The PDK used here is IHP SG13G2 with a modified .lib file: the timing, capacitance and power values were changed, while the .lef, .gds and wire RC files are unchanged. All results below are for the modified .lib, and differ from what the original PDK gives.

<file path="src/rtl/imm_extender_pipe.sv">
// ============================================================================
// imm_extender_pipe : pipelined immediate extender, 2-entry skid buffer output
// Rev 1.0 : first release (XLEN 32/64, CSR uimm format, illegal-format flag)
// ============================================================================
`default_nettype none

module imm_extender_pipe #(
   parameter int         XLEN      = 32,
   parameter int         TAG_W     = 32,
   parameter logic [2:0] R_FORMAT  = 3'b000,
   parameter logic [2:0] I_FORMAT  = 3'b001,
   parameter logic [2:0] S_FORMAT  = 3'b010,
   parameter logic [2:0] U_FORMAT  = 3'b011,
   parameter logic [2:0] SB_FORMAT = 3'b100,
   parameter logic [2:0] UJ_FORMAT = 3'b101,
   parameter logic [2:0] Z_FORMAT  = 3'b110
) (
   input  logic             CLK,
   input  logic             RST,
   input  logic             FLUSH,
   input  logic             IN_VALID,
   output logic             IN_READY,
   input  logic [24:0]      IMM_INPUT,
   input  logic [2:0]       IMM_FORMAT,
   input  logic [TAG_W-1:0] IN_TAG,
   output logic             OUT_VALID,
   input  logic             OUT_READY,
   output logic [XLEN-1:0]  IMM_OUTPUT,
   output logic [TAG_W-1:0] OUT_TAG,
   output logic             FORMAT_ERR
);

   localparam logic [1:0] ST_EMPTY = 2'd0;
   localparam logic [1:0] ST_ONE   = 2'd1;
   localparam logic [1:0] ST_FULL  = 2'd2;

   logic             w_s;
   logic [31:0]      w_imm32;
   logic             w_err;
   logic [XLEN-1:0]  w_ext;
   logic             w_accept;
   logic             w_deliver;
   logic [1:0]       w_state;

   logic             oreg_vld_q, oreg_vld_d;
   logic [XLEN-1:0]  oreg_imm_q, oreg_imm_d;
   logic [TAG_W-1:0] oreg_tag_q, oreg_tag_d;
   logic             oreg_err_q, oreg_err_d;
   logic             sreg_vld_q, sreg_vld_d;
   logic [XLEN-1:0]  sreg_imm_q, sreg_imm_d;
   logic [TAG_W-1:0] sreg_tag_q, sreg_tag_d;
   logic             sreg_err_q, sreg_err_d;

   assign w_s = IMM_INPUT[24];

   // Every format is built as a 32-bit value whose bit 31 already carries the
   // right sign, so widening to XLEN is a single sign extension from bit 31.
   always_comb begin
      w_imm32 = '0;
      w_err   = 1'b0;
      case (IMM_FORMAT)
         R_FORMAT:  w_imm32 = '0;
         I_FORMAT:  w_imm32 = {{20{w_s}}, IMM_INPUT[24:13]};
         S_FORMAT:  w_imm32 = {{20{w_s}}, IMM_INPUT[24:18], IMM_INPUT[4:0]};
         U_FORMAT:  w_imm32 = {IMM_INPUT[24:5], 12'b0};
         SB_FORMAT: w_imm32 = {{19{w_s}}, IMM_INPUT[24], IMM_INPUT[0],
                               IMM_INPUT[23:18], IMM_INPUT[4:1], 1'b0};
         UJ_FORMAT: w_imm32 = {{11{w_s}}, IMM_INPUT[24], IMM_INPUT[12:5],
                               IMM_INPUT[13], IMM_INPUT[23:14], 1'b0};
         Z_FORMAT:  w_imm32 = {27'b0, IMM_INPUT[12:8]};
         default:   w_err   = 1'b1;
      endcase
   end

   assign w_ext = XLEN'($signed(w_imm32));

   assign IN_READY  = !sreg_vld_q;
   assign w_accept  = IN_VALID && !sreg_vld_q;
   assign w_deliver = oreg_vld_q && OUT_READY;

   always_comb begin
      if (sreg_vld_q)      w_state = ST_FULL;
      else if (oreg_vld_q) w_state = ST_ONE;
      else                 w_state = ST_EMPTY;
   end

   always_comb begin
      oreg_vld_d = oreg_vld_q;
      oreg_imm_d = oreg_imm_q;
      oreg_tag_d = oreg_tag_q;
      oreg_err_d = oreg_err_q;
      sreg_vld_d = sreg_vld_q;
      sreg_imm_d = sreg_imm_q;
      sreg_tag_d = sreg_tag_q;
      sreg_err_d = sreg_err_q;
      if (FLUSH) begin
         oreg_vld_d = 1'b0;
         sreg_vld_d = 1'b0;
      end else begin
         case (w_state)
            ST_EMPTY, ST_ONE: begin
               if (w_accept && (w_state == ST_EMPTY || w_deliver)) begin
                  oreg_vld_d = 1'b1;
                  oreg_imm_d = w_ext;
                  oreg_tag_d = IN_TAG;
                  oreg_err_d = w_err;
               end else if (w_accept) begin
                  sreg_vld_d = 1'b1;
                  sreg_imm_d = w_ext;
                  sreg_tag_d = IN_TAG;
                  sreg_err_d = w_err;
               end else if (w_deliver) begin
                  oreg_vld_d = 1'b0;
               end
            end
            ST_FULL: begin
               if (w_deliver) begin
                  oreg_imm_d = sreg_imm_q;
                  oreg_tag_d = sreg_tag_q;
                  oreg_err_d = sreg_err_q;
                  sreg_vld_d = 1'b0;
               end
            end
            default: begin
               oreg_vld_d = 1'b0;
               sreg_vld_d = 1'b0;
            end
         endcase
      end
   end

   always_ff @(posedge CLK or posedge RST) begin
      if (RST) begin
         oreg_vld_q <= 1'b0;
         oreg_imm_q <= '0;
         oreg_tag_q <= '0;
         oreg_err_q <= 1'b0;
         sreg_vld_q <= 1'b0;
         sreg_imm_q <= '0;
         sreg_tag_q <= '0;
         sreg_err_q <= 1'b0;
      end else begin
         oreg_vld_q <= oreg_vld_d;
         oreg_imm_q <= oreg_imm_d;
         oreg_tag_q <= oreg_tag_d;
         oreg_err_q <= oreg_err_d;
         sreg_vld_q <= sreg_vld_d;
         sreg_imm_q <= sreg_imm_d;
         sreg_tag_q <= sreg_tag_d;
         sreg_err_q <= sreg_err_d;
      end
   end

   assign OUT_VALID  = oreg_vld_q;
   assign IMM_OUTPUT = oreg_imm_q;
   assign OUT_TAG    = oreg_tag_q;
   assign FORMAT_ERR = oreg_err_q;

endmodule

`default_nettype wire

</file>
<file path="config.mk">
export PLATFORM = ihp-sg13g2
export DESIGN_NAME = imm_extender_pipe
export DESIGN_NICKNAME = d
export VERILOG_FILES = /design/src/rtl/imm_extender_pipe.sv
export SDC_FILE = /design/constraint.sdc
export NUM_CORES = 1
export LEC_CHECK = 0
export BUFFER_PORTS_ARGS = -buffer_cell sg13g2_buf_2
export CORE_MARGIN = 24
export CORE_UTILIZATION = 58
export DETAILED_ROUTE_END_ITERATION = 8
export LIB_FILES = /design/modified/sg13g2_stdcell_typ_1p20V_25C.lib
export MAX_ROUTING_LAYER = Metal4
export PLACE_DENSITY = 0.85
export SYNTH_ARGS = -nofsm -noshare
export SYNTH_HDL_FRONTEND = slang
export SYNTH_SLANG_ARGS = --single-unit
</file>
<file path="constraint.sdc">
create_clock -name CLK -period 4.8 [get_ports CLK]
set_input_delay 0 -clock CLK [delete_from_list [all_inputs] [get_ports CLK]]
set_output_delay 0 -clock CLK [all_outputs]
set_load 0.03 [all_outputs]
</file>
<file path="ihp-sg13g2_excerpts/config.mk">
# Some lines of ihp-sg13g2/config.mk
# A value set with ?= is a default, which the design's own settings replace.
export DONT_USE_CELLS += \
sg13g2_lgcp_1 \
sg13g2_sighold \
sg13g2_slgcp_1 \
sg13g2_dfrbp_2
export MIN_ROUTING_LAYER    ?= Metal2
export MAX_ROUTING_LAYER    ?= Metal5
</file>
<file path="ihp-sg13g2_excerpts/tech.lef">
# Some lines of ihp-sg13g2/lef/sg13g2_tech.lef
LAYER Metal2
  TYPE ROUTING ;
  DIRECTION VERTICAL ;
  PITCH 0.48 ;
  WIDTH 0.20 ;
END Metal2
LAYER Metal3
  TYPE ROUTING ;
  DIRECTION HORIZONTAL ;
  PITCH 0.42 ;
  WIDTH 0.20 ;
END Metal3
LAYER Metal4
  TYPE ROUTING ;
  DIRECTION VERTICAL ;
  PITCH 0.48 ;
  WIDTH 0.20 ;
END Metal4
LAYER Metal5
  TYPE ROUTING ;
  DIRECTION HORIZONTAL ;
  PITCH 0.42 ;
  WIDTH 0.20 ;
END Metal5
# Some lines of ihp-sg13g2/lef/sg13g2_stdcell.lef
SITE CoreSite
  CLASS CORE ;
  SIZE 0.48 BY 3.78 ;
END CoreSite
</file>
<file path="ihp-sg13g2_excerpts/setRC.tcl">
# Some lines of ihp-sg13g2/setRC.tcl
# Resistance in kohm and capacitance in pF, per um of wire. Final timing uses extracted values instead.
set_layer_rc -layer Metal2 -resistance 2.53519E-03 -capacitance 1.69121E-04
set_layer_rc -layer Metal3 -resistance 1.54329E-03 -capacitance 1.82832E-04
set_layer_rc -layer Metal4 -resistance 6.31424E-04 -capacitance 1.66454E-04
set_layer_rc -layer Metal5 -resistance 6.84051E-04 -capacitance 8.57431E-05
set_wire_rc -signal -resistance 2.07259E-03 -capacitance 1.73072E-04
set_wire_rc -clock -resistance 2.48603E-03 -capacitance 1.44812E-04
</file>
<file path="ihp-sg13g2_excerpts/modified/cells.lib">
/* modified .lib: these are not the original PDK's values */
/* An excerpt, not the whole library; the values are the modified ones that the flow read. It holds,
   for a selection of cell families, the type with the most total area after synthesis. It also
   covers part of the worst setup path after synthesis. Some of that path's arcs have their delay
   table, with only the index points near the path's slews and loads. Where several tables fit an
   arc's edges, the slowest sets its delay; tables that set no delay on this path are left out.
   Further tables are examples, with their first few index points only. Everything else is left out.
   */
/* /design/modified/sg13g2_stdcell_typ_1p20V_25C.lib (modified) */
library (sg13g2_stdcell_typ_1p20V_25C) {
  delay_model : table_lookup;
  capacitive_load_unit (1,pf);
  leakage_power_unit : "1pW";
  time_unit : "1ns";
  voltage_unit : "1V";
  nom_voltage : 1.2;
  power_lut_template (POWER_7x7ds1) {
    variable_1 : input_transition_time;
    variable_2 : total_output_net_capacitance;
  }
  lu_table_template (TIMING_DELAY_7x7ds1) {
    variable_1 : input_net_transition;
    variable_2 : total_output_net_capacitance;
  }
  power_lut_template (passive_POWER_7x1ds1) {
    variable_1 : input_transition_time;
  }
  cell (sg13g2_a21oi_1) {
    area : 9.072;
    cell_leakage_power : 82.4234;
    pin (Y) {
      direction : "output";
      function : "!((A1*A2)+B1)";
      max_capacitance : 0.3;
      internal_power () {
        related_pin : "B1";
        rise_power (POWER_7x7ds1) {
          index_1 ("0.0186, 0.0966");
          index_2 ("0.001, 0.0234, 0.039");
          values ( \
            "0.0015213, 0.00182483, 0.00179683", \
            "0.00148097, 0.00165601, 0.00168859" \
          );
        }
      }
    }
    pin (A1) {
      direction : "input";
      capacitance : 0.00400851;
      rise_capacitance : 0.00397127;
      fall_capacitance : 0.00404575;
    }
    pin (A2) {
      direction : "input";
      capacitance : 0.00405582;
      rise_capacitance : 0.00411744;
      fall_capacitance : 0.0039942;
    }
    pin (B1) {
      direction : "input";
      capacitance : 0.00382813;
      rise_capacitance : 0.0039219;
      fall_capacitance : 0.00373436;
    }
  }
  cell (sg13g2_a221oi_1) {
    area : 14.5152;
    pin (Y) {
      direction : "output";
      function : "!((A1*A2)+(B1*B2)+C1)";
      max_capacitance : 0.3;
      timing () {
        related_pin : "B2";
        timing_sense : negative_unate;
        timing_type : combinational;
        when : "(A1 * !A2 * B1 * !C1)";
        cell_rise (TIMING_DELAY_7x7ds1) {
          index_1 ("0.0186, 0.0966, 0.174");
          index_2 ("0.001, 0.0234");
          values ( \
            "0.13739, 0.392832", \
            "0.174422, 0.432115", \
            "0.201586, 0.466356" \
          );
        }
      }
    }
    pin (A1) {
      direction : "input";
      capacitance : 0.00394551;
      rise_capacitance : 0.00391186;
      fall_capacitance : 0.00397916;
    }
    pin (A2) {
      direction : "input";
      capacitance : 0.00399329;
      rise_capacitance : 0.00405751;
      fall_capacitance : 0.00392907;
    }
    pin (B1) {
      direction : "input";
      capacitance : 0.00388962;
      rise_capacitance : 0.00387856;
      fall_capacitance : 0.00390069;
    }
    pin (B2) {
      direction : "input";
      capacitance : 0.00401738;
      rise_capacitance : 0.00410338;
      fall_capacitance : 0.0039314;
    }
    pin (C1) {
      direction : "input";
      capacitance : 0.00379835;
      rise_capacitance : 0.00390138;
      fall_capacitance : 0.00369531;
    }
  }
  cell (sg13g2_and2_1) {
    area : 9.072;
    cell_leakage_power : 137.61;
    pin (X) {
      direction : "output";
      function : "(A*B)";
      max_capacitance : 0.3;
      timing () {
        related_pin : "A";
        timing_sense : positive_unate;
        timing_type : combinational;
        cell_rise (TIMING_DELAY_7x7ds1) {
          index_1 ("0.0186, 0.0966");
          index_2 ("0.001, 0.0234");
          values ( \
            "0.0729272, 0.14859", \
            "0.108336, 0.18507" \
          );
        }
      }
    }
    pin (A) {
      direction : "input";
      capacitance : 0.00274596;
      rise_capacitance : 0.00274792;
      fall_capacitance : 0.002744;
    }
    pin (B) {
      direction : "input";
      capacitance : 0.00273901;
      rise_capacitance : 0.00279666;
      fall_capacitance : 0.00268136;
    }
  }
  cell (sg13g2_buf_1) {
    area : 7.2576;
    cell_leakage_power : 81.6346;
    pin (X) {
      direction : "output";
      function : "A";
      max_capacitance : 0.3;
    }
    pin (A) {
      direction : "input";
      capacitance : 0.00278397;
      rise_capacitance : 0.00282006;
      fall_capacitance : 0.00274788;
    }
  }
  cell (sg13g2_buf_2) {
    area : 9.072;
    pin (X) {
      direction : "output";
      function : "A";
      max_capacitance : 0.6;
      timing () {
        related_pin : "A";
        timing_sense : positive_unate;
        timing_type : combinational;
        cell_rise (TIMING_DELAY_7x7ds1) {
          index_1 ("0.0966, 0.174");
          index_2 ("0.001, 0.0468");
          values ( \
            "0.100989, 0.177901", \
            "0.127152, 0.205663" \
          );
        }
      }
    }
    pin (A) {
      direction : "input";
      capacitance : 0.00322169;
      rise_capacitance : 0.00327549;
      fall_capacitance : 0.00316789;
    }
  }
  cell (sg13g2_dfrbpq_1) {
    area : 48.9888;
    cell_leakage_power : 536.042;
    pin (Q) {
      direction : "output";
      function : "IQ";
      max_capacitance : 0.3;
      timing () {
        related_pin : "CLK";
        timing_sense : non_unate;
        timing_type : rising_edge;
        cell_fall (TIMING_DELAY_7x7ds1) {
          index_1 ("0.0186, 0.0966, 0.174");
          index_2 ("0.039, 0.0648");
          values ( \
            "0.263229, 0.324928", \
            "0.304131, 0.365797", \
            "0.331365, 0.393011" \
          );
        }
      }
    }
    pin (CLK) {
      direction : "input";
      capacitance : 0.00252041;
      rise_capacitance : 0.00270211;
      fall_capacitance : 0.00230842;
      internal_power () {
        rise_power (passive_POWER_7x1ds1) {
          index_1 ("0.0186, 0.0966, 0.174");
          values ( \
            "0.00950025, 0.00916803, 0.00919073" \
          );
        }
      }
    }
    pin (D) {
      direction : "input";
      capacitance : 0.00129185;
      rise_capacitance : 0.00128267;
      fall_capacitance : 0.00130105;
    }
    pin (RESET_B) {
      direction : "input";
      capacitance : 0.00462886;
      rise_capacitance : 0.0046379;
      fall_capacitance : 0.00462133;
    }
    ff (IQ,IQN) {
      clear : "RESET_B'";
      clocked_on : "CLK";
      next_state : "D";
    }
  }
  cell (sg13g2_inv_1) {
    area : 5.4432;
    cell_leakage_power : 44.1022;
    pin (Y) {
      direction : "output";
      function : "!(A)";
      max_capacitance : 0.3;
      timing () {
        related_pin : "A";
        timing_sense : negative_unate;
        timing_type : combinational;
        cell_rise (TIMING_DELAY_7x7ds1) {
          index_1 ("0.0186, 0.0966");
          index_2 ("0.001, 0.0234");
          values ( \
            "0.0178913, 0.0738603", \
            "0.0346551, 0.11082" \
          );
        }
      }
    }
    pin (A) {
      direction : "input";
      capacitance : 0.00306817;
      rise_capacitance : 0.00312354;
      fall_capacitance : 0.00301281;
    }
  }
  cell (sg13g2_mux2_1) {
    area : 18.144;
    cell_leakage_power : 229.095;
    pin (X) {
      direction : "output";
      function : "(!S*A0)+(S*A1)";
      max_capacitance : 0.3;
      timing () {
        related_pin : "S";
        timing_sense : negative_unate;
        timing_type : combinational;
        when : "(A0 * !A1)";
        cell_fall (TIMING_DELAY_7x7ds1) {
          index_1 ("0.0186, 0.0966, 0.174");
          index_2 ("0.001, 0.0234, 0.039");
          values ( \
            "0.139993, 0.206731, 0.243219", \
            "0.173712, 0.240377, 0.276988", \
            "0.195199, 0.261745, 0.298507" \
          );
        }
      }
      internal_power () {
        related_pin : "S";
        rise_power (POWER_7x7ds1) {
          index_1 ("0.0186, 0.0966, 0.174");
          index_2 ("0.001, 0.0234");
          values ( \
            "0.00816909, 0.00851163", \
            "0.00808689, 0.00841206", \
            "0.00805881, 0.00832026" \
          );
        }
      }
    }
    pin (A0) {
      direction : "input";
      capacitance : 0.00291958;
      rise_capacitance : 0.00296416;
      fall_capacitance : 0.00287498;
    }
    pin (A1) {
      direction : "input";
      capacitance : 0.00302884;
      rise_capacitance : 0.00307325;
      fall_capacitance : 0.00298444;
    }
    pin (S) {
      direction : "input";
      capacitance : 0.00530283;
      rise_capacitance : 0.00535142;
      fall_capacitance : 0.00525423;
    }
  }
  cell (sg13g2_nand2_1) {
    area : 7.2576;
    cell_leakage_power : 88.5577;
    pin (Y) {
      direction : "output";
      function : "!(A*B)";
      max_capacitance : 0.3;
      timing () {
        related_pin : "A";
        timing_sense : negative_unate;
        timing_type : combinational;
        cell_rise (TIMING_DELAY_7x7ds1) {
          index_1 ("0.0186, 0.0966");
          index_2 ("0.001, 0.0234");
          values ( \
            "0.0179472, 0.0686196", \
            "0.0345274, 0.102315" \
          );
        }
      }
    }
    pin (A) {
      direction : "input";
      capacitance : 0.00389601;
      rise_capacitance : 0.00395231;
      fall_capacitance : 0.0038397;
    }
    pin (B) {
      direction : "input";
      capacitance : 0.00402046;
      rise_capacitance : 0.00417964;
      fall_capacitance : 0.00386127;
    }
  }
  cell (sg13g2_nor2_1) {
    area : 7.2576;
    cell_leakage_power : 51.4126;
    pin (Y) {
      direction : "output";
      function : "!(A+B)";
      max_capacitance : 0.3;
      timing () {
        related_pin : "A";
        timing_sense : negative_unate;
        timing_type : combinational;
        cell_rise (TIMING_DELAY_7x7ds1) {
          index_1 ("0.0186, 0.0966");
          index_2 ("0.001, 0.0234");
          values ( \
            "0.0377531, 0.155625", \
            "0.0590495, 0.183636" \
          );
        }
      }
    }
    pin (A) {
      direction : "input";
      capacitance : 0.00352719;
      rise_capacitance : 0.00349413;
      fall_capacitance : 0.00356025;
    }
    pin (B) {
      direction : "input";
      capacitance : 0.00338611;
      rise_capacitance : 0.00347161;
      fall_capacitance : 0.00330059;
    }
  }
  cell (sg13g2_o21ai_1) {
    area : 9.072;
    cell_leakage_power : 62.0536;
    pin (Y) {
      direction : "output";
      function : "!((A1+A2)*B1)";
      max_capacitance : 0.3;
      timing () {
        related_pin : "A1";
        timing_sense : negative_unate;
        timing_type : combinational;
        cell_rise (TIMING_DELAY_7x7ds1) {
          index_1 ("0.0186, 0.0966, 0.174");
          index_2 ("0.001, 0.0234, 0.039");
          values ( \
            "0.0568153, 0.190083, 0.281336", \
            "0.0810461, 0.217627, 0.309121", \
            "0.0968014, 0.2412, 0.333029" \
          );
        }
      }
    }
    pin (A1) {
      direction : "input";
      capacitance : 0.00370871;
      rise_capacitance : 0.0038106;
      fall_capacitance : 0.00360681;
    }
    pin (A2) {
      direction : "input";
      capacitance : 0.00367466;
      rise_capacitance : 0.00388029;
      fall_capacitance : 0.00346903;
    }
    pin (B1) {
      direction : "input";
      capacitance : 0.00353059;
      rise_capacitance : 0.00362958;
      fall_capacitance : 0.0034316;
    }
  }
  cell (sg13g2_or2_1) {
    area : 9.072;
    cell_leakage_power : 114.895;
    pin (X) {
      direction : "output";
      function : "(A+B)";
      max_capacitance : 0.3;
      timing () {
        related_pin : "B";
        timing_sense : positive_unate;
        timing_type : combinational;
        cell_fall (TIMING_DELAY_7x7ds1) {
          index_1 ("0.174, 0.3294");
          index_2 ("0.001, 0.0234");
          values ( \
            "0.168774, 0.249365", \
            "0.208454, 0.292668" \
          );
        }
      }
    }
    pin (A) {
      direction : "input";
      capacitance : 0.00239469;
      rise_capacitance : 0.00238552;
      fall_capacitance : 0.00240384;
    }
    pin (B) {
      direction : "input";
      capacitance : 0.00222821;
      rise_capacitance : 0.00227849;
      fall_capacitance : 0.00217791;
    }
  }
  cell (sg13g2_xor2_1) {
    area : 14.5152;
    cell_leakage_power : 105.346;
    pin (X) {
      direction : "output";
      function : "(A^B)";
      max_capacitance : 0.3;
      timing () {
        related_pin : "A";
        timing_sense : non_unate;
        timing_type : combinational;
        cell_rise (TIMING_DELAY_7x7ds1) {
          index_1 ("0.0186, 0.0966");
          index_2 ("0.001, 0.0234, 0.039");
          values ( \
            "0.0804549, 0.261214, 0.385015", \
            "0.119655, 0.306561, 0.430765" \
          );
        }
      }
    }
    pin (A) {
      direction : "input";
      capacitance : 0.00637725;
      rise_capacitance : 0.00645315;
      fall_capacitance : 0.00630134;
    }
    pin (B) {
      direction : "input";
      capacitance : 0.00570053;
      rise_capacitance : 0.00579061;
      fall_capacitance : 0.00561044;
    }
  }
}
</file>
(results with the modified .lib)
Word-level counts from Yosys, hierarchy flattened
Index checks and enable logic that the tools add are counted.
{"block": "totals", "reg_bits": 132, "elab_cells": 62, "out_inout_bits": 67, "in_bits": 65}
{"block": "classes", "reduce_logical": 14, "eq_ne": 16, "n_mux": 22, "bitwise_logic": 2}
{"cell": "32-bit one-hot mux with 6 select lines", "count": 1}
{"cell": "32-bit two-way mux", "count": 4}
{"cell": "32-bit one-hot mux with 2 select lines", "count": 2}
{"cell": "1-bit two-way mux", "count": 11}
{"cell": "3-bit equality test (second input constant)", "count": 3}
{"cell": "3-bit inequality test (second input constant)", "count": 3}
{"cell": "4-bit inequality test (second input constant)", "count": 2}
{"cell": "4-bit AND reduction", "count": 2}
{"cell": "7-bit OR reduction", "count": 1}
{"cell": "3-bit by 2-bit equality test with 1-bit output (second input constant)", "count": 2}
{"cell": "2-bit inequality test (second input constant)", "count": 3}
{"cell": "1-bit one-hot mux with 2 select lines", "count": 3}
{"cell": "3-bit AND reduction", "count": 2}
{"cell": "3-bit by 1-bit equality test with 1-bit output (second input constant)", "count": 1}
{"cell": "1-bit logical AND", "count": 3}
{"cell": "3-bit logical NOT", "count": 1}
{"cell": "2-bit by 1-bit equality test with 1-bit output (second input constant)", "count": 1}
{"cell": "2-bit equality test (second input constant)", "count": 1}
{"cell": "2-bit logical NOT", "count": 1}
{"cell": "2-bit two-way mux", "count": 1}
{"cell": "1-bit NOT", "count": 2}
{"cell": "2-bit nonzero test", "count": 1}
{"cell": "2-bit OR reduction", "count": 1}
{"cell": "1-bit logical NOT", "count": 1}
{"cell": "1-bit logical OR", "count": 1}

Logic depth before layout (Yosys ltp)
{"block": "logic_depth", "depth_word": 8, "mapped_depth": 7, "mapped_depth_nobuf": 4}

Least setup slack after synthesis
No wires, ideal clock.
{"block": "synth_timing", "path_type": "reg-to-reg", "start": "register oreg_vld_q (netlist: OUT_VALID)", "end": "register oreg_imm_q[12] (netlist: IMM_OUTPUT[12])", "required_time_ps": 4668, "slack_ps": 3371, "setup_time_ps": 132, "arrival_time_ps": 1297, "period_less_slack_ps": 1429, "stages_incl_launch_ff": 7, "path_cell_list": "dfrbpq_1 -> or2_1 -> a221oi_1 -> buf_2 -> buf_4 -> buf_4 -> mux2_1"}
{"block": "synth_via", "elab_chain_cells": 7, "elab_cells_between_ends": 14}
{"item": "start: declaration", "line": "45", "source": "logic oreg_vld_q, oreg_vld_d;"}
{"item": "start signal: assignment", "line": "143", "source": "oreg_vld_q <= oreg_vld_d;"}
{"item": "1-bit two-way mux", "line": "83", "source": "else if (oreg_vld_q) w_state = ST_ONE;"}
{"item": "2-bit two-way mux", "line": "82", "source": "if (sreg_vld_q) w_state = ST_FULL;"}
{"item": "2-bit logical NOT", "line": "100, 102"}
{"item": "1-bit logical OR", "line": "102", "source": "if (w_accept && (w_state == ST_EMPTY || w_deliver)) begin"}
{"item": "1-bit logical AND", "line": "102"}
{"item": "2-bit inequality test (no line)"}
{"item": "4-bit AND reduction (no line)"}
{"item": "end signal: assignment", "line": "144", "source": "oreg_imm_q <= oreg_imm_d;"}
{"item": "end: declaration", "line": "46", "source": "logic [XLEN-1:0] oreg_imm_q, oreg_imm_d;"}
Several ways; a longest one is shown, not always the timed one.
A chain may end at the register's enable or synchronous reset.

Worst setup path in the final report
{"block": "layout_timing", "start": "register oreg_vld_q (netlist: OUT_VALID)", "end": "register oreg_imm_q[6] (netlist: IMM_OUTPUT[6])"}
The elaborated chain is that of the path after synthesis.

The excerpt's cells in the synthesized netlist
{"cell_type": "dfrbpq_1", "count": 132, "area_um2": 6466.5}
{"cell_type": "mux2_1", "count": 84, "area_um2": 1524.1}
{"cell_type": "a21oi_1", "count": 93, "area_um2": 843.7}
{"cell_type": "and2_1", "count": 52, "area_um2": 471.7}
{"cell_type": "nor2_1", "count": 57, "area_um2": 413.7}
{"cell_type": "o21ai_1", "count": 36, "area_um2": 326.6}
{"cell_type": "nand2_1", "count": 41, "area_um2": 297.6}
{"cell_type": "buf_1", "count": 29, "area_um2": 210.5}
{"cell_type": "buf_2", "count": 17, "area_um2": 154.2}
{"cell_type": "a221oi_1", "count": 7, "area_um2": 101.6}
{"cell_type": "inv_1", "count": 9, "area_um2": 49.0}
{"cell_type": "xor2_1", "count": 2, "area_um2": 29.0}
{"cell_type": "or2_1", "count": 2, "area_um2": 18.1}
{"cell_type": "types not in the excerpt (10)", "count": 50, "area_um2": 580.0}
{"cell_type": "all cells", "count": 611, "area_um2": 11486.4}

Worst setup path after synthesis, arc by arc
No wires, ideal clock.
{"block": "synth_path_start", "path_type": "reg-to-reg", "launch_clock_arrival_ns": 0.0000}
{"cell_type": "dfrbpq_1", "pins": "CLK -> Q", "edges": "rise -> fall", "input_slew_ns": 0.0000, "output_load_pF": 0.0517, "cell_delay_ns": 0.2838, "out_arrival_ns": 0.2838}
{"cell_type": "or2_1", "pins": "B -> X", "edges": "fall -> fall", "input_slew_ns": 0.1760, "output_load_pF": 0.0039, "cell_delay_ns": 0.1798, "out_arrival_ns": 0.4637}
{"cell_type": "a221oi_1", "pins": "B2 -> Y", "edges": "fall -> rise", "input_slew_ns": 0.0421, "output_load_pF": 0.0033, "cell_delay_ns": 0.1746, "out_arrival_ns": 0.6382}
{"cell_type": "buf_2", "pins": "A -> X", "edges": "rise -> rise", "input_slew_ns": 0.1428, "output_load_pF": 0.0370, "cell_delay_ns": 0.1778, "out_arrival_ns": 0.8160}
{"cell_type": "buf_4", "pins": "A -> X", "edges": "rise -> rise", "input_slew_ns": 0.0941, "output_load_pF": 0.0508, "cell_delay_ns": 0.1647, "out_arrival_ns": 0.9807}
{"cell_type": "buf_4", "pins": "A -> X", "edges": "rise -> rise", "input_slew_ns": 0.0737, "output_load_pF": 0.0498, "cell_delay_ns": 0.1518, "out_arrival_ns": 1.1325}
{"cell_type": "mux2_1", "pins": "S -> X", "edges": "rise -> fall", "input_slew_ns": 0.0721, "output_load_pF": 0.0013, "cell_delay_ns": 0.1640, "out_arrival_ns": 1.2965}
{"block": "synth_path_end", "arrival_time_ns": 1.2965, "required_time_ns": 4.6677, "slack_ns": 3.3711}

(results with the modified .lib)
==> out/results.tsv <==
stage	metric	value	unit
setup_path	worst r2r src	OUT_VALID	
placement	DP HPWL	18300	um
final_layout	share of cells above drive strength 1	20.4	%
hold_path	Hold Crit Class	in2reg	
clock_tree	clock tree buffer depth	3	
yosys	dominant cells by area after synthesis	dfrbpq_1 (56%), mux2_1 (13%), a21oi_1 (7.3%), and2_1 (4.1%), nor2_1 (3.6%)	
placement	RD Place Congestion	0.730	
floorplanning	Die Y	189	um
floorplanning	die width	189	um
clock_tree	clk slew on worst S/H paths	30	ps
final_layout	Final Net Count	947	
setup_path	worst path required time	5080	ps
sta	RSZ-0062 raised after global routing	no	
sta	Fin Clk Skew	18.0	ps
final_layout	n_diodes	0	
setup_path	R2R depth	9	
yosys	#FFs+latches synth	132	
drt	First-pass DRT Iterations	5	
floorplanning	core box area	0.0191	mm^2
pwr	total power	3600	uW
clock_tree	TritonCTS Buffers	49	
setup_path	CP Capture Type	register	
hold_path	hold depth	4	
yosys	mapped cell area	0.0115	mm^2
global_route	pin count of the biggest net entering global routing	17	
yosys	syn_nets	676	
drt	routed wl Metal3	11100	um
floorplanning	IO Pins	132	
floorplanning	die footprint	0.0356	mm^2
clock_tree	Root Driver	buf_8	
setup_path	R2R Path End	IMM_OUTPUT[6]	
clock_tree	# resized after CTS	0	
drt	via count	5514	
floorplanning	starting density of the core	60.0	%
final_layout	fin area	0.0153	mm^2
yosys	top cell type's share of synthesized area	56.3	%
pwr	Worst VDD drop	2820	uV
setup_path	Max stage delay cell, worst path	buf_1	
run_status	failing checks	max-fanout violations	
drt	initial DRC count	425	
global_route	gr ovfl total	0	
setup_path	critical path launch point type	register	
floorplanning	Core Rows	36	
clock_tree	H-tree Lvls	5	
global_route	number of global-route vias before repair	5759	
clock_tree	Clk Latency, worst-skew pair	440	ps
drt	WL Metal2	14100	um
setup_path	Crit. Startpoint	OUT_VALID	
sta	pins over their fanout limit	1	
setup_path	crit path cell chain	or2_1 > a221oi_1 > buf_1 > buf_1 > buf_1 > buf_1 > buf_1 > nor2_1 > a21oi_1	
pwr	PD cells	235	mW/mm^2
sta	Final Cycle Share	46.6	%
clock_tree	Post-CTS Setup Bufs	0	
sta	sum of negative setup slack	0	ps
global_route	global-route wire length before repair	40600	um
sta	hold slack final	27.8	ps
setup_path	r2r setup slk	2560	ps
placement	Place WS	2660	ps
hold_path	WHS Endpoint	IMM_OUTPUT[2]	
hold_path	Worst Hold Launch	IMM_INPUT[2]	
final_layout	synthesis-to-finish area growth	33.1	%
run_status	status	finished, violations left	
final_layout	most common cell after layout, fill and taps aside	dfrbpq_1	
drt	Routed WL per cell	29.1	um
sta	Slew Viols, Final	0	
setup_path	max incr delay on CP	270	ps
sta	Period minus WS final	2240	ps
global_route	antenna violations before repair	0	
placement	dpl cell area	0.0128	mm^2
setup_path	most used cell along the critical path	buf_1	
global_route	overall routing resource usage	13.5	%
drt	Metal4 WL	616	um
placement	IO buf count	131	
sta	fmax	0.447	GHz
pwr	Pleak	0.288	uW
yosys	Synth Area per Inst	18.8	um^2
drt	WL final	25700	um
drt	# DRC	0	
clock_tree	CTS Sinks	132	
flow_run	MaxCap Viol Count	0	
yosys	area leader, netlist	dfrbpq_1	
final_layout	Fillers	674	
yosys	sequential fraction of the synthesis area	56.3	%
sta	post-route setup slack	2560	ps
clock_tree	TritonCTS clock tree	built	
yosys	yosys warns	1	
sta	worst slew pin tran	490	ps
drt	DR vias/cell	6.24	
sta	Max-slew headroom	80.4	%
yosys	Post-Syn Instances	611	
sta	Hold Vio Cnt, Final	0	
setup_path	crit-path max FO	8	
yosys	Unique masters post-synth	23	
setup_path	Setup Crit Path Kind	reg2reg	
final_layout	most frequent cells in the layout	dfrbpq_1 (132), buf_2 (131), a21oi_1 (93)	
setup_path	Worst Path Arrival	2510	ps
drt	Post-DRT Antenna Nets	0	
floorplanning	Tap Count	0	
sta	final setup violation count	0	
cells by family after synthesis:
kind of cell / after synthesis / synth area share, %
AO/OA/AOI/OAI: 163 / 13.8
XOR/XNOR: 2 / 0.253
buffers and inverters: 61 / 4.52
flip-flops: 132 / 56.3
multiplexers: 84 / 13.3
AND/OR/NAND/NOR: 169 / 11.8
critical path, delay by kind of cell (launching register included):
family                 cells  cell delay (ps)
flip-flops                 1              260
buffers and inverters      5             1210
AND/OR/NAND/NOR            2              260
AO/OA/AOI/OAI              2              350
routing by layer:
layer	track usage (%)	part of all wire, %	vias to the layer above
Metal5	-	0	-
Metal4	0.112	2.4	0
Metal3	14.7	43	135
Metal2	25.3	55	2609
Metal1	-	-	2770
worst max path at each step:
| stage | end | cells past startpoint |
|---|---|---|
| floorplan | FORMAT_ERR | 1 |
| global placement | IMM_OUTPUT[6] | 9 |
| detailed placement | OUT_TAG[28] | 9 |
| CTS | IMM_OUTPUT[5] | 9 |
| global route | OUT_TAG[28] | 9 |
| finish | IMM_OUTPUT[6] | 9 |
state kept, by name, summed over array words and instances, names as in the netlist:
register / cells
OUT_TAG: 32
FORMAT_ERR: 1
OUT_VALID: 1
IMM_OUTPUT: 32
sreg_tag_q: 32
sreg_err_q: 1
sreg_imm_q: 32
sreg_vld_q: 1
stage by stage:
step | util [%] | instances
floorplan | - | 611
global placement | 66.9 | 773
detailed placement | 66.9 | 773
CTS | 79.9 | 884
global route | 79.9 | 884
finish | 79.9 | 884
cell usage after synthesis:
cell type,instances
a21o_1,12
inv_1,9
buf_1,29
nor3_1,3
a21oi_1,93
nand3_1,2
nand2_1,41
nand4_1,1
and2_1,52
mux2_1,84
nand3b_1,1
nor2_1,57
a221oi_1,7
a22oi_1,15
dfrbpq_1,132
buf_4,4
o21ai_1,36
nor2b_1,9
buf_8,2
buf_2,17
xor2_1,2
or2_1,2
nand2b_1,1
final cells by class:
| type | instances | area (um^2) | share of cell area (%) |
|---|---|---|---|
| sequential | 132 | 6470 | 42.3 |
| timing repair buffer | 272 | 2740 | 17.9 |
| inverter | 9 | 49.0 | 0.320 |
| clock buffer | 53 | 1530 | 10.0 |
| multi-input combinational | 418 | 4500 | 29.4 |
where the power goes:
part           internal [uW]  switching [uW]
clock network            960             437
logic                    219             325
registers               1560            95.3
total                   2740             857
what timing repair did:
action,in CTS,in global routing
setup endpoints to repair,0,0
endpoints found under the hold margin,101,0
hold buffers,58,0
Power figures use the tool's default switching activity.
